--- src/rtl/arb_mux_reg_if.sv ---
// Bundle for the N:1 selector: per-channel producer side plus the registered consumer side.
// Handshake: a word moves when valid and ready are both high on a rising clk edge; ready may depend on valid, valid never waits on ready.
interface arb_mux_reg_if #(
    parameter int WIDTH = 12,
    parameter int N     = 4
);
    localparam int SELW = $clog2(N);

    logic [N*WIDTH-1:0] in;
    logic [N-1:0]       invalid;
    logic [N-1:0]       inready;
    logic [SELW-1:0]    sel;
    logic [WIDTH-1:0]   out;
    logic               outvalid;
    logic               outready;
    logic [SELW-1:0]    outch;

    modport master (
        output in, invalid, sel, outready,
        input  inready, out, outvalid, outch
    );

    modport slave (
        input  in, invalid, sel, outready,
        output inready, out, outvalid, outch
    );
endinterface

--- src/rtl/arb_mux_reg.sv ---
// N:1 datapath selector with a registered output word; MODE 0 uses an external select,
// MODE 1 arbitrates round-robin over the valid channels.
module arb_mux_reg #(
    parameter int  WIDTH = 12,
    parameter int  N     = 4,
    parameter int  MODE  = 0,
    localparam int SELW  = $clog2(N)
) (
    input  logic            clk,
    input  logic            rst,
    arb_mux_reg_if.slave    bus,
    output logic [SELW-1:0] ptr
);

    logic             load;
    logic             grant;
    logic [SELW-1:0]  g;
    logic [WIDTH-1:0] g_data;
    logic [WIDTH-1:0] out_q;
    logic [SELW-1:0]  outch_q;
    logic             outvalid_q;

    // The register can take a word when empty or when it is being drained this same cycle.
    assign load = !outvalid_q || bus.outready;

    always_comb begin : grant_logic
        int t;
        grant = 1'b0;
        g     = '0;
        t     = 0;
        if (MODE == 0) begin
            // Comparing against every legal index means an out-of-range sel simply matches nothing.
            for (int i = 0; i < N; i++) begin
                if (bus.sel == SELW'(i) && bus.invalid[i]) begin
                    grant = 1'b1;
                    g     = SELW'(i);
                end
            end
        end else begin
            // Visit ptr+1, ptr+2, ... modulo N; the first valid channel wins.
            for (int k = 1; k <= N; k++) begin
                t = int'(ptr) + k;
                if (t >= N) t = t - N;
                for (int i = 0; i < N; i++) begin
                    if (!grant && t == i && bus.invalid[i]) begin
                        grant = 1'b1;
                        g     = SELW'(i);
                    end
                end
            end
        end
    end

    always_comb begin : data_mux
        g_data = '0;
        for (int i = 0; i < N; i++) begin
            if (g == SELW'(i)) g_data = bus.in[i*WIDTH +: WIDTH];
        end
    end

    always_comb begin : ready_decode
        bus.inready = '0;
        for (int i = 0; i < N; i++) begin
            bus.inready[i] = rst && load && grant && (g == SELW'(i));
        end
    end

    always_ff @(posedge clk or negedge rst) begin
        if (!rst) begin
            out_q      <= '0;
            outch_q    <= '0;
            outvalid_q <= 1'b0;
            ptr        <= SELW'(N-1);
        end else if (load && grant) begin
            out_q      <= g_data;
            outch_q    <= g;
            outvalid_q <= 1'b1;
            if (MODE == 1) ptr <= g;
        end else if (outvalid_q && bus.outready) begin
            outvalid_q <= 1'b0;
        end
    end

    assign bus.out      = out_q;
    assign bus.outch    = outch_q;
    assign bus.outvalid = outvalid_q;

endmodule

--- src/flat_wrapper.sv ---
// flat-port wrapper written by rule: the top's interface ports become plain ports
module arb_mux_reg_flat 
#(
    parameter int  WIDTH = 12,
    parameter int  N     = 4,
    parameter int  MODE  = 0,
    localparam int SELW  = $clog2(N)
)
  (clk, rst, ptr, bus_in, bus_invalid, bus_sel, bus_outready, bus_inready, bus_out, bus_outvalid, bus_outch);
  arb_mux_reg_if #(.WIDTH(WIDTH), .N(N)) bus_i ();
  input  logic clk;
  input  logic rst;
  output logic [SELW-1:0] ptr;
  input wire logic [$bits(bus_i.in)-1:0] bus_in;
  input wire logic [$bits(bus_i.invalid)-1:0] bus_invalid;
  input wire logic [$bits(bus_i.sel)-1:0] bus_sel;
  input wire logic [$bits(bus_i.outready)-1:0] bus_outready;
  output wire logic [$bits(bus_i.inready)-1:0] bus_inready;
  output wire logic [$bits(bus_i.out)-1:0] bus_out;
  output wire logic [$bits(bus_i.outvalid)-1:0] bus_outvalid;
  output wire logic [$bits(bus_i.outch)-1:0] bus_outch;
  assign bus_i.in = bus_in;
  assign bus_i.invalid = bus_invalid;
  assign bus_i.sel = bus_sel;
  assign bus_i.outready = bus_outready;
  assign bus_inready = bus_i.inready;
  assign bus_out = bus_i.out;
  assign bus_outvalid = bus_i.outvalid;
  assign bus_outch = bus_i.outch;
  arb_mux_reg #(.WIDTH(WIDTH), .N(N), .MODE(MODE)) u_core (.clk(clk), .rst(rst), .bus(bus_i), .ptr(ptr));
endmodule
--- config.mk ---
export PLATFORM = ihp-sg13g2
export DESIGN_NAME = arb_mux_reg_flat
export DESIGN_NICKNAME = d
export VERILOG_FILES = /design/src/rtl/arb_mux_reg_if.sv /design/src/rtl/arb_mux_reg.sv /design/src/flat_wrapper.sv
export SDC_FILE = /design/constraint.sdc
export NUM_CORES = 1
export LEC_CHECK = 0
export BUFFER_PORTS_ARGS = -buffer_cell sg13g2_buf_4
export CORE_MARGIN = 18
export CORE_UTILIZATION = 40
export DETAILED_ROUTE_END_ITERATION = 10
export HOLD_SLACK_MARGIN = 0.12
export PLACE_DENSITY = 0.76
export SYNTH_ARGS = -nofsm -noshare
export SYNTH_HDL_FRONTEND = slang
export SYNTH_SLANG_ARGS = --single-unit
--- constraint.sdc ---
create_clock -name clk -period 1.1 [get_ports clk]
set_clock_uncertainty 0.05 [all_clocks]
set_input_delay 0.11 -clock clk [delete_from_list [all_inputs] [get_ports clk]]
set_output_delay 0.11 -clock clk [all_outputs]
set_load 0.005 [all_outputs]
==> summary.json, run 1 <==
{
  "arrival": {"value": 0.83, "unit": "ns"},
  "fmaxAchievable": {"value": 1011, "unit": "MHz"},
  "wire_length_of_the_first_global_routing_pass": {"value": 9.280, "unit": "mm"},
  "timing_worst_slew_pin_value": {"value": 0.1916, "unit": "ns"},
  "clock_sinks": {"value": 15},
  "synth-compound-area-share": {"value": 21.11, "unit": "%"},
  "yosysSeqAreaShare": {"value": 34.06, "unit": "%"},
  "detail_route.wirelength": {"value": 6.200, "unit": "mm"},
  "yosysTopAreaCell": {"value": "dfrbpq_1"},
  "port_buffers": {"value": 75},
  "clk_pin_slew": {"value": 0.03, "unit": "ns"},
  "worst-setup-path-type": {"value": "in2out"},
  "well_tap_count": {"value": 0},
  "report.final.hold_viol_count": {"value": 0},
  "antenna_cells": {"value": 0},
  "clockRootBuffer": {"value": "buf_4"},
  "drt-wirelength-per-cell": {"value": 26.16, "unit": "µm"},
  "initial_utilization": {"value": 41.17, "unit": "%"},
  "outcome": {"value": "completed"},
  "fin_worst_hold_slack": {"value": 0.1405, "unit": "ns"},
  "die-area": {"value": 0.01198, "unit": "mm²"},
  "hold_path_class": {"value": "in2reg"},
  "gp_congestion": {"value": 0.5521},
  "synthesis.yosys.warnings": {"value": 1},
  "synth-seq-cells": {"value": 15},
  "final_core_utilization": {"value": 64.16, "unit": "%"},
  "dp_hpwl": {"value": 5.474, "unit": "mm"},
  "syn-cell-area": {"value": 0.002157, "unit": "mm²"},
  "syn-instance-count": {"value": 145},
  "post-route-drc-count": {"value": 0},
  "total_power": {"value": 1.734, "unit": "mW"},
  "power_density": {"value": 515.7, "unit": "mW/mm²"},
  "timing.max_cap.violations": {"value": 0},
  "synth_ff_type": {"value": "dfrbpq_1"},
  "first_global_vias": {"value": 1396},
  "total_global_route_track_usage": {"value": 7.164, "unit": "%"},
  "dp_area": {"value": 0.003242, "unit": "mm²"},
  "layout_min_cycle_time": {"value": 0.9890, "unit": "ns"},
  "cellLeakagePower": {"value": 145.1, "unit": "nW"},
  "synth_simple_gate_area_share": {"value": 30.53, "unit": "%"},
  "grt_setup_unrepaired": {"value": "no"},
  "synthXorXnorAreaFrac": {"value": 0, "unit": "%"},
  "floorplan.die.width": {"value": 109.4, "unit": "µm"},
  "detailedRoute.firstIterationViolations": {"value": 95},
  "drv_fanout": {"value": 0},
  "ys_top_cells_by_area": {"value": "dfrbpq_1 (34%), a221oi_1 (8.1%), nand3b_1 (7.7%)"},
  "global_route.overflow_total": {"value": 0},
  "muxShareOfSynthArea": {"value": 2.523, "unit": "%"},
  "layout.cell_area.non_filler": {"value": 0.003362, "unit": "mm²"},
  "fin_nets": {"value": 295},
  "syn2layout_area_growth": {"value": 55.85, "unit": "%"},
  "worstSetupEndpoint": {"value": "bus_inready[0]"},
  "timing.reg2reg.setup_slack": {"value": 0.12, "unit": "ns"},
  "cts.path.max_buffers": {"value": 2},
  "setup.worst_path.start_class": {"value": "input pin"},
  "vias": {"value": 1330},
  "maxSlewViolCount": {"value": 0},
  "netlist-cell-type-count": {"value": 24},
  "tritoncts": {"value": "done"},
  "detailedRoute.firstPassIterationCount": {"value": 4},
  "postCtsSetupRepairBufs": {"value": 0},
  "setup_total_negative_slack": {"value": 0, "unit": "ns"},
  "row_count": {"value": 19},
  "critPathCaptureType": {"value": "output pin"},
  "critical_path.reg2reg.endpoint": {"value": "u_core.bus.out[1]"},
  "grt_max_degree": {"value": 9},
  "floorplan.die.height": {"value": 109.4, "unit": "µm"},
  "dominant_combinational_cell_family_by_area_after_synthesis": {"value": "simple AND/OR/NAND/NOR gates"},
  "setup_viol": {"value": 0},
  "r2r_cells": {"value": 5},
  "final_min_period_over_clock_period": {"value": 89.91, "unit": "%"},
  "insertion_delay": {"value": 0.18, "unit": "ns"},
  "power.ir.vdd_worst": {"value": 2.504, "unit": "mV"},
  "crit_fanout": {"value": 8},
  "drive_above_1_share": {"value": 40.51, "unit": "%"},
  "post_synth_most_frequent_cells": {"value": "dfrbpq_1 (15), nand3_1 (15), a21oi_1 (14)"},
  "route.detailed.vias_per_inst": {"value": 5.612},
  "post-synth-top-area-fraction": {"value": 34.06, "unit": "%"},
  "worst_r2r_startpoint": {"value": "u_core.bus.outvalid"},
  "min_path_cells": {"value": 3},
  "syn_avg_cell_area": {"value": 14.88, "unit": "µm²"},
  "critPathRequiredTime": {"value": 0.94, "unit": "ns"},
  "ant_nets_after_route": {"value": 0},
  "floorplan.io_pins": {"value": 78},
  "grt_antenna_before_repair": {"value": 0},
  "max-slew-margin-rel": {"value": 92.36, "unit": "%"},
  "htreeDepth": {"value": 2},
  "total_clock_buffers_created_by_cts": {"value": 5},
  "num-fill-cells": {"value": 278},
  "timing.critical_path.from": {"value": "bus_sel[0]"},
  "core_area": {"value": 0.005240, "unit": "mm²"}
}
==> where the power goes <==
group	internal [mW]	switching [mW]	total (mW)
sequential	0.876	0.0465	0.922
combinational	0.324	0.200	0.524
clock	0.169	0.119	0.288
==> cells in the final DEF (no fill, tap or decap) <==
cell,synthesis,layout
nand2_1,4,3
buf_8,2,1
and3_2,0,1
and3_1,3,2
nor2b_1,1,1
a221oi_1,12,12
mux2_1,3,3
tiehi,1,2
dfrbpq_1,15,15
a21oi_1,14,14
nor3_1,13,13
inv_1,4,5
buf_2,5,1
nand3_1,15,15
buf_4,2,81
o21ai_1,1,1
nand2b_1,3,2
buf_1,8,23
and2_1,12,12
nand2b_2,0,1
nand3b_1,13,13
dlygate4sd3_1,0,2
a21oi_2,10,10
nor2_1,1,1
nor4_1,1,1
nand2_2,0,1
or2_1,1,1
==> area by class of cell <==
| class | count | area [µm²] | share of cell area (%) |
|---|---|---|---|
| Inverter | 4 | 21.77 | 0.6476 |
| Tie cell | 2 | 14.52 | 0.4317 |
| Clock buffer | 5 | 72.58 | 2.159 |
| Clock inverter | 1 | 5.443 | 0.1619 |
| Multi-Input combinational cell | 107 | 1178 | 35.02 |
| Sequential cell | 15 | 734.8 | 21.86 |
| Timing Repair Buffer | 103 | 1335 | 39.72 |
==> kinds of logic (layout without fill, tap and decap cells) <==
group | count (synthesis) | after routing
AND/OR/NAND/NOR | 67 | 67
AO/OA/AOI/OAI | 37 | 37
buffers and inverters | 22 | 113
flip-flops | 15 | 15
multiplexers | 3 | 3
other | 1 | 2
==> state kept, by name, summed over array words and instances, names as in the netlist <==
register             flops
u_core.bus.out          12
u_core.bus.outch         2
u_core.bus.outvalid      1
==> worst max-delay path, stage by stage <==
cell,delay [ns]
buf_4,0.06
buf_8,0.07
buf_1,0.13
buf_1,0.13
nor4_1,0.19
buf_4,0.14
==> repair_timing <==
item,4_1_cts,5_1_grt
gates resized for setup,0,3
endpoints found under the setup margin,0,7
hold buffers,2,0
endpoints found under the hold margin,5,0
==> worst min-delay path by stage <==
stage / startpoint / to / slack [ns]
3_3_place_gp: u_core.bus.outch[1] / u_core.bus.outch[1] / 0.25
5_1_grt: bus_in[12] / u_core.bus.out[0] / 0.14
3_5_place_dp: u_core.bus.outch[1] / u_core.bus.outch[1] / 0.25
6_report: bus_in[12] / u_core.bus.out[0] / 0.14
4_1_cts: bus_in[12] / u_core.bus.out[0] / 0.14
2_1_floorplan: rst / u_core.bus.out[0] / 0.16
==> per-layer routing <==
metal	routed length [µm]	vias up	global-route usage [%]
Metal5	0	-	0
Metal4	129	0	0.1206
Metal3	2442	28	9.715
Metal2	3628	578	20.30
Metal1	-	724	-
==> metrics by stage <==
step | instances | setup WS, ns
floorplan | 146 | 0.1206
global placement | 228 | 0.08953
detailed placement | 229 | -0.05415
CTS | 237 | 0.01466
global route | 237 | 0.03850
finish | 237 | 0.1110
No activity file was read; power rests on OpenSTA's default activity.
==> run 2, diff against run 1 <==
--- a/config.mk
+++ b/config.mk
@@ -10,7 +10,7 @@
 export CORE_UTILIZATION = 40
 export DETAILED_ROUTE_END_ITERATION = 10
 export HOLD_SLACK_MARGIN = 0.12
-export PLACE_DENSITY = 0.76
+export PLACE_DENSITY = 0.79
 export SYNTH_ARGS = -nofsm -noshare
 export SYNTH_HDL_FRONTEND = slang
 export SYNTH_SLANG_ARGS = --single-unit
==> constraint.sdc (replaced) <==
create_clock -name clk -period 0.9 [get_ports clk]
set_clock_uncertainty 0.05 [all_clocks]
set_input_delay 0.09 -clock clk [delete_from_list [all_inputs] [get_ports clk]]
set_output_delay 0.09 -clock clk [all_outputs]
set_load 0.005 [all_outputs]
==> run 2 against run 1 <==
Highest routed layer is now Metal5. Setup slack worse by 0.18 ns. Hold slack worse by 0.013 ns. Non-clock buffer count is 21 higher. Combinational power is 41% higher. The flow now finishes with violations (setup timing).
==> summary.json, run 2 (synthesized netlist as in run 1, its figures left out) <==
{
  "dp_hpwl": {"value": 5.780, "unit": "mm"},
  "final_min_period_over_clock_period": {"value": 107.4, "unit": "%"},
  "gp_congestion": {"value": 0.5392},
  "layout_min_cycle_time": {"value": 0.9666, "unit": "ns"},
  "detailedRoute.firstPassIterationCount": {"value": 4},
  "fmaxAchievable": {"value": 1035, "unit": "MHz"},
  "arrival": {"value": 0.83, "unit": "ns"},
  "num-fill-cells": {"value": 239},
  "first_global_vias": {"value": 1552},
  "power_density": {"value": 598.0, "unit": "mW/mm²"},
  "insertion_delay": {"value": 0.18, "unit": "ns"},
  "timing_worst_slew_pin_value": {"value": 0.2198, "unit": "ns"},
  "wire_length_of_the_first_global_routing_pass": {"value": 10.40, "unit": "mm"},
  "multi_input_combinational_cell_area": {"value": 0.001265, "unit": "mm²"},
  "floorplan.die.height": {"value": 109.4, "unit": "µm"},
  "dp.cells": {"value": 242},
  "cellLeakagePower": {"value": 131.5, "unit": "nW"},
  "cts.path.max_buffers": {"value": 2},
  "layout.cells.most_common_list": {"value": "buf_4 (83), buf_1 (27), nand3_1 (15)"},
  "postLayoutSetupSlackWorst": {"value": -0.06660, "unit": "ns"},
  "core_area": {"value": 0.005240, "unit": "mm²"},
  "final_cells": {"value": 258},
  "drv_fanout": {"value": 0},
  "clockRootBuffer": {"value": "buf_4"},
  "outcome": {"value": "complete, but fails checks"},
  "timing.max_cap.violations": {"value": 0},
  "htreeDepth": {"value": 2},
  "critPathCaptureType": {"value": "output pin"},
  "timing.reg2reg.setup_slack": {"value": -0.03, "unit": "ns"},
  "report.final.hold_viol_count": {"value": 0},
  "drt-wirelength-per-cell": {"value": 26.08, "unit": "µm"},
  "row_count": {"value": 19},
  "grt_setup_unrepaired": {"value": "yes"},
  "fin_nets": {"value": 316},
  "route.detailed.vias_per_inst": {"value": 5.721},
  "crit_fanout": {"value": 4},
  "post-route-drc-count": {"value": 0},
  "antenna_cells": {"value": 0},
  "total_clock_buffers_created_by_cts": {"value": 5},
  "total_power": {"value": 2.235, "unit": "mW"},
  "floorplan.io_pins": {"value": 78},
  "floorplan.die.width": {"value": 109.4, "unit": "µm"},
  "maxSlewViolCount": {"value": 0},
  "clk_pin_slew": {"value": 0.04, "unit": "ns"},
  "port_buffers": {"value": 75},
  "clock_sinks": {"value": 15},
  "well_tap_count": {"value": 0},
  "global_route.overflow_total": {"value": 0},
  "die-area": {"value": 0.01198, "unit": "mm²"},
  "vias": {"value": 1476},
  "critPathRequiredTime": {"value": 0.76, "unit": "ns"},
  "detailedRoute.firstIterationViolations": {"value": 111},
  "syn2layout_area_growth": {"value": 73.25, "unit": "%"},
  "sequential_cell_area": {"value": 736.6, "unit": "µm²"},
  "tritoncts": {"value": "done"},
  "mostFrequentLayoutCell": {"value": "buf_4"},
  "grt_max_degree": {"value": 9},
  "max-slew-margin-rel": {"value": 91.24, "unit": "%"},
  "layout.cell_area.non_filler": {"value": 0.003738, "unit": "mm²"},
  "worst-setup-path-type": {"value": "reg2out"},
  "ant_nets_after_route": {"value": 0},
  "power.ir.vdd_worst": {"value": 3.297, "unit": "mV"},
  "hold_path_class": {"value": "in2reg"},
  "detail_route.wirelength": {"value": 6.728, "unit": "mm"},
  "drive_above_1_share": {"value": 48.06, "unit": "%"},
  "initial_utilization": {"value": 41.17, "unit": "%"},
  "dp_area": {"value": 0.003406, "unit": "mm²"},
  "dpl_worst_slack": {"value": -0.08224, "unit": "ns"},
  "grt_antenna_before_repair": {"value": 0},
  "final_core_utilization": {"value": 71.33, "unit": "%"},
  "setup.worst_path.start_class": {"value": "flop"},
  "setup_viol": {"value": 17},
  "largest_register_ffs": {"value": 12},
  "total_global_route_track_usage": {"value": 7.894, "unit": "%"},
  "failed_checks": {"value": "setup timing"}
}
==> run 2: cell count changes in the layout (fill, tap and decap cells not counted), moves of 4 or more <==
| cell | previous run | this run |
|---|---|---|
| buf_2 | 1 | 8 |
| buf_8 | 1 | 6 |
| nor3_1 | 13 | 5 |
| buf_1 | 23 | 27 |
| nor3_2 | 0 | 8 |
==> run 2: final timing paths <==
check                               startpoint                   to  cells past startpoint
min                                 bus_in[20]    u_core.bus.out[8]                      3
min in group asynchronous                  rst    u_core.bus.out[9]                      2
max                        u_core.bus.outvalid       bus_inready[3]                      6
min reg2reg                u_core.bus.outch[1]  u_core.bus.outch[1]                      2
max reg2reg                u_core.bus.outvalid    u_core.bus.out[2]                      6
max in group asynchronous                  rst    u_core.bus.out[6]                      2
==> run 2: final cells by class <==
class                           count  share of cell area [%]
Clock buffer                        5                   1.942
Tie cell                            2                  0.3883
Multi-Input combinational cell    107                   33.83
Inverter                            4                  0.5825
Timing Repair Buffer              124                   43.40
Clock inverter                      1                  0.1456
Sequential cell                    15                   19.71
==> run 2: critical path: stages (launching register included) <==
cell and delay [ns]:
dfrbpq_2 0.19, nand2b_2 0.04, buf_2 0.08, nand2_2 0.09, buf_2 0.10, nor2_2 0.06
buf_8 0.08
==> run 2: power by group <==
part / total (mW) / switching [mW] / internal (mW)
clock: 0.363 / 0.157 / 0.206
combinational: 0.741 / 0.274 / 0.467
sequential: 1.13 / 0.0595 / 1.07
total: 2.24 / 0.490 / 1.74
==> run 2: stage by stage <==
step                      hold slack, ns  setup TNS, ns
after CTS                         0.1233         -1.343
final                             0.1277        -0.4626
after floorplan                   0.1370        -0.4977
after global routing              0.1289         -1.477
after detailed placement          0.2264        -0.7486
after global placement            0.2252        -0.4406
==> run 2: what timing repair did <==
| item | 4_1_cts | 5_1_grt |
|---|---|---|
| resized for setup | 16 | 9 |
| hold buffers | 5 | 0 |
| pin swaps | 3 | 3 |
| hold endpoints to repair | 5 | 0 |
| setup buffers | 4 | 1 |
| endpoints found under the setup margin | 17 | 19 |
==> run 2: metal layers <==
layer	wire (µm)	GRT usage, %	part of all wire [%]
Metal5	3	0	0.045
Metal4	174	0	2.6
Metal3	2606	11.05	39
Metal2	3943	22.03	59
==> run 3, diff against run 2 <==
--- a/config.mk
+++ b/config.mk
@@ -11,6 +11,7 @@
 export DETAILED_ROUTE_END_ITERATION = 10
 export HOLD_SLACK_MARGIN = 0.12
 export PLACE_DENSITY = 0.79
+export REMOVE_ABC_BUFFERS = 1
 export SYNTH_ARGS = -nofsm -noshare
 export SYNTH_HDL_FRONTEND = slang
 export SYNTH_SLANG_ARGS = --single-unit
==> constraint.sdc (replaced) <==
create_clock -name clk -period 0.9 [get_ports clk]
set_clock_uncertainty 0.05 [all_clocks]
set_input_delay 0.09 -clock clk [delete_from_list [all_inputs] [get_ports clk]]
set_output_delay 0.09 -clock clk [all_outputs]
set_load 0.02 [all_outputs]
==> run 3 against run 2 <==
Clock power about the same. Wire length increased by 5.5%. Register-to-register slack got worse by 0.05 ns. Sequential share of layout area increased by 0.64 points. Final area decreased by 3.2%. Flip-flop and latch count unchanged. Die area unchanged. Maximum frequency decreased by 1.4%. Core utilization decreased by 2.3 points. The flow still finishes with violations (setup timing). Highest routed layer is now Metal4. Sequential power about the same.
==> summary.json, run 3 (synthesized netlist as in run 1, its figures left out) <==
{
  "setup_viol": {"value": 14},
  "min_path_cells": {"value": 3},
  "metal3RoutedLength": {"value": 3.043, "unit": "mm"},
  "fin_nets": {"value": 305},
  "postLayoutSetupSlackWorst": {"value": -0.08006, "unit": "ns"},
  "worst-setup-path-type": {"value": "reg2reg"},
  "outcome": {"value": "complete, but fails checks"},
  "r2r_cells": {"value": 6},
  "total_global_route_track_usage": {"value": 8.074, "unit": "%"},
  "power_density": {"value": 639.0, "unit": "mW/mm²"},
  "dp_hpwl": {"value": 5.910, "unit": "mm"},
  "min_to": {"value": "u_core.bus.out[11]"},
  "insertion_delay": {"value": 0.18, "unit": "ns"},
  "drive_above_1_share": {"value": 47.37, "unit": "%"},
  "global_route.overflow_total": {"value": 0},
  "critical_path.cell_chain": {"value": "nand2b_2, buf_1, and3_2, or2_1, buf_4, a21oi_2"},
  "mostFrequentLayoutCell": {"value": "buf_4"},
  "grt_max_degree": {"value": 9},
  "tritoncts": {"value": "done"},
  "floorplan.io_pins": {"value": 78},
  "p_sw": {"value": 584.2, "unit": "µW"},
  "core_area": {"value": 0.005240, "unit": "mm²"},
  "report.final.hold_viol_count": {"value": 0},
  "detailedRoute.firstPassIterationCount": {"value": 5},
  "clockRootBuffer": {"value": "buf_4"},
  "htreeDepth": {"value": 2},
  "ant_nets_after_route": {"value": 0},
  "floorplan.die.height": {"value": 109.4, "unit": "µm"},
  "power.internal": {"value": 1.729, "unit": "mW"},
  "maxSlewViolCount": {"value": 0},
  "critPathRequiredTime": {"value": 0.90, "unit": "ns"},
  "power_frac_clock": {"value": 15.7, "unit": "%"},
  "setup.worst_path.start_class": {"value": "flop"},
  "num-fill-cells": {"value": 247},
  "critPathCaptureType": {"value": "flop"},
  "grt_setup_unrepaired": {"value": "yes"},
  "fmaxAchievable": {"value": 1020, "unit": "MHz"},
  "vias": {"value": 1478},
  "grt_antenna_before_repair": {"value": 0},
  "timing.max_cap.violations": {"value": 0},
  "drt-wirelength-per-cell": {"value": 28.74, "unit": "µm"},
  "netSwitchingFraction": {"value": 25.26, "unit": "%"},
  "hold_path_class": {"value": "in2reg"},
  "timing.reg2reg.setup_slack": {"value": -0.08, "unit": "ns"},
  "worst_r2r_startpoint": {"value": "u_core.bus.outvalid"},
  "largest_register_ffs": {"value": 12},
  "power.ir.vdd_worst": {"value": 3.026, "unit": "mV"},
  "first_global_vias": {"value": 1513},
  "wl_metal4": {"value": 358, "unit": "µm"},
  "route.detailed.vias_per_inst": {"value": 5.984},
  "min-delay-start": {"value": "bus_in[23]"},
  "layout.cells.most_common_list": {"value": "buf_4 (84), buf_1 (21), nand3_1 (15)"},
  "die-area": {"value": 0.01198, "unit": "mm²"},
  "wire_length_of_the_first_global_routing_pass": {"value": 10.65, "unit": "mm"},
  "syn2layout_area_growth": {"value": 67.79, "unit": "%"},
  "floorplan.die.width": {"value": 109.4, "unit": "µm"},
  "clock_sinks": {"value": 15},
  "dp_area": {"value": 0.003395, "unit": "mm²"},
  "cellLeakagePower": {"value": 138.0, "unit": "nW"},
  "initial_utilization": {"value": 41.17, "unit": "%"},
  "setup_total_negative_slack": {"value": -0.7751, "unit": "ns"},
  "layout.cell_area.non_filler": {"value": 0.003620, "unit": "mm²"},
  "clk_pin_slew": {"value": 0.04, "unit": "ns"},
  "gp_congestion": {"value": 0.5894},
  "crit_path_top_delay_cell": {"value": "dfrbpq_2"},
  "well_tap_count": {"value": 0},
  "layout_min_cycle_time": {"value": 0.9801, "unit": "ns"},
  "crit_path_max_incr_delay": {"value": 0.19, "unit": "ns"},
  "critical_path.reg2reg.endpoint": {"value": "u_core.bus.out[7]"},
  "max-slew-margin-rel": {"value": 90.83, "unit": "%"},
  "detailedRoute.firstIterationViolations": {"value": 103},
  "multi_input_combinational_cell_area": {"value": 0.001236, "unit": "mm²"},
  "drv_fanout": {"value": 0},
  "cts.path.max_buffers": {"value": 2},
  "failed_checks": {"value": "setup timing"},
  "total_clock_buffers_created_by_cts": {"value": 5},
  "power.sequential.fraction": {"value": 49.4, "unit": "%"},
  "timing_worst_slew_pin_value": {"value": 0.2300, "unit": "ns"},
  "crit_fanout": {"value": 5},
  "arrival": {"value": 0.98, "unit": "ns"},
  "sequential_cell_area": {"value": 736.6, "unit": "µm²"},
  "metal2Wirelength": {"value": 3.697, "unit": "mm"},
  "final_min_period_over_clock_period": {"value": 108.9, "unit": "%"},
  "p_comb_share": {"value": 34.9, "unit": "%"},
  "row_count": {"value": 19},
  "detail_route.wirelength": {"value": 7.100, "unit": "mm"},
  "post-route-drc-count": {"value": 0},
  "port_buffers": {"value": 75},
  "antenna_cells": {"value": 0}
}
-- run 3: final cells by class --
class,instances,share of cell area [%]
inverters,4,0.6015
repair buffers,113,42.36
flip-flops and latches,15,20.35
multi-input cells,107,34.14
clock inverters,1,0.1504
clock buffers,5,2.005
tie cells,2,0.4010
-- run 3: worst max path at each step --
| stage | slack [ns] | startpoint | to |
|---|---|---|---|
| floorplan | -0.24 | u_core.bus.outvalid | u_core.bus.outch[1] |
| global placement | -0.06 | bus_sel[0] | u_core.bus.out[6] |
| detailed placement | -0.07 | bus_sel[1] | u_core.bus.out[7] |
| CTS | -0.04 | u_core.bus.outvalid | bus_inready[2] |
| global route | -0.11 | u_core.bus.outvalid | u_core.bus.out[7] |
| finish | -0.08 | u_core.bus.outvalid | u_core.bus.out[7] |
-- run 3: power groups by stage --
stage,combinational (mW),clock [mW],sequential (mW)
6_report,0.808,0.363,1.14
3_3_place_gp,0.747,0,1.13
3_5_place_dp,0.763,0,1.14
5_1_grt,0.865,0.398,1.16
4_1_cts,0.791,0.365,1.14
2_1_floorplan,0.213,0,1.20
-- run 3: per-layer routing --
layer / global-route usage, % / part of all wire [%] / vias up
Metal5: 0 / 0 / -
Metal4: 0.8039 / 5.0 / 0
Metal3: 12.27 / 43 / 60
Metal2: 20.42 / 52 / 675
Metal1: - / - / 743
-- run 3: critical path: cells and delay by family (launching register included) --
kind / cells / cell delay (ns)
buf+inv: 2 / 0.22
simple gates: 3 / 0.34
flops: 1 / 0.19
compound gates: 1 / 0.06
-- run 3: timing repair --
action,in CTS,in global routing
hold buffers,2,0
pin swaps,2,5
gates resized for setup,8,7
endpoints found under the hold margin,4,0
endpoints found under the setup margin,17,18
setup buffers,2,1
-- run 3: per-stage QoR --
stage	cells	hold slack [ns]	utilization, %	setup WS, ns	power, mW
6_report	247	0.1284	69.08	-0.08006	2.313
5_1_grt	247	0.1221	69.08	-0.1135	2.420
4_1_cts	246	0.1243	68.25	-0.03938	2.292
3_5_place_dp	236	0.2456	64.79	-0.06745	1.900
3_3_place_gp	236	0.2404	64.79	-0.06051	1.877
2_1_floorplan	128	0.1370	-	-0.2415	1.415
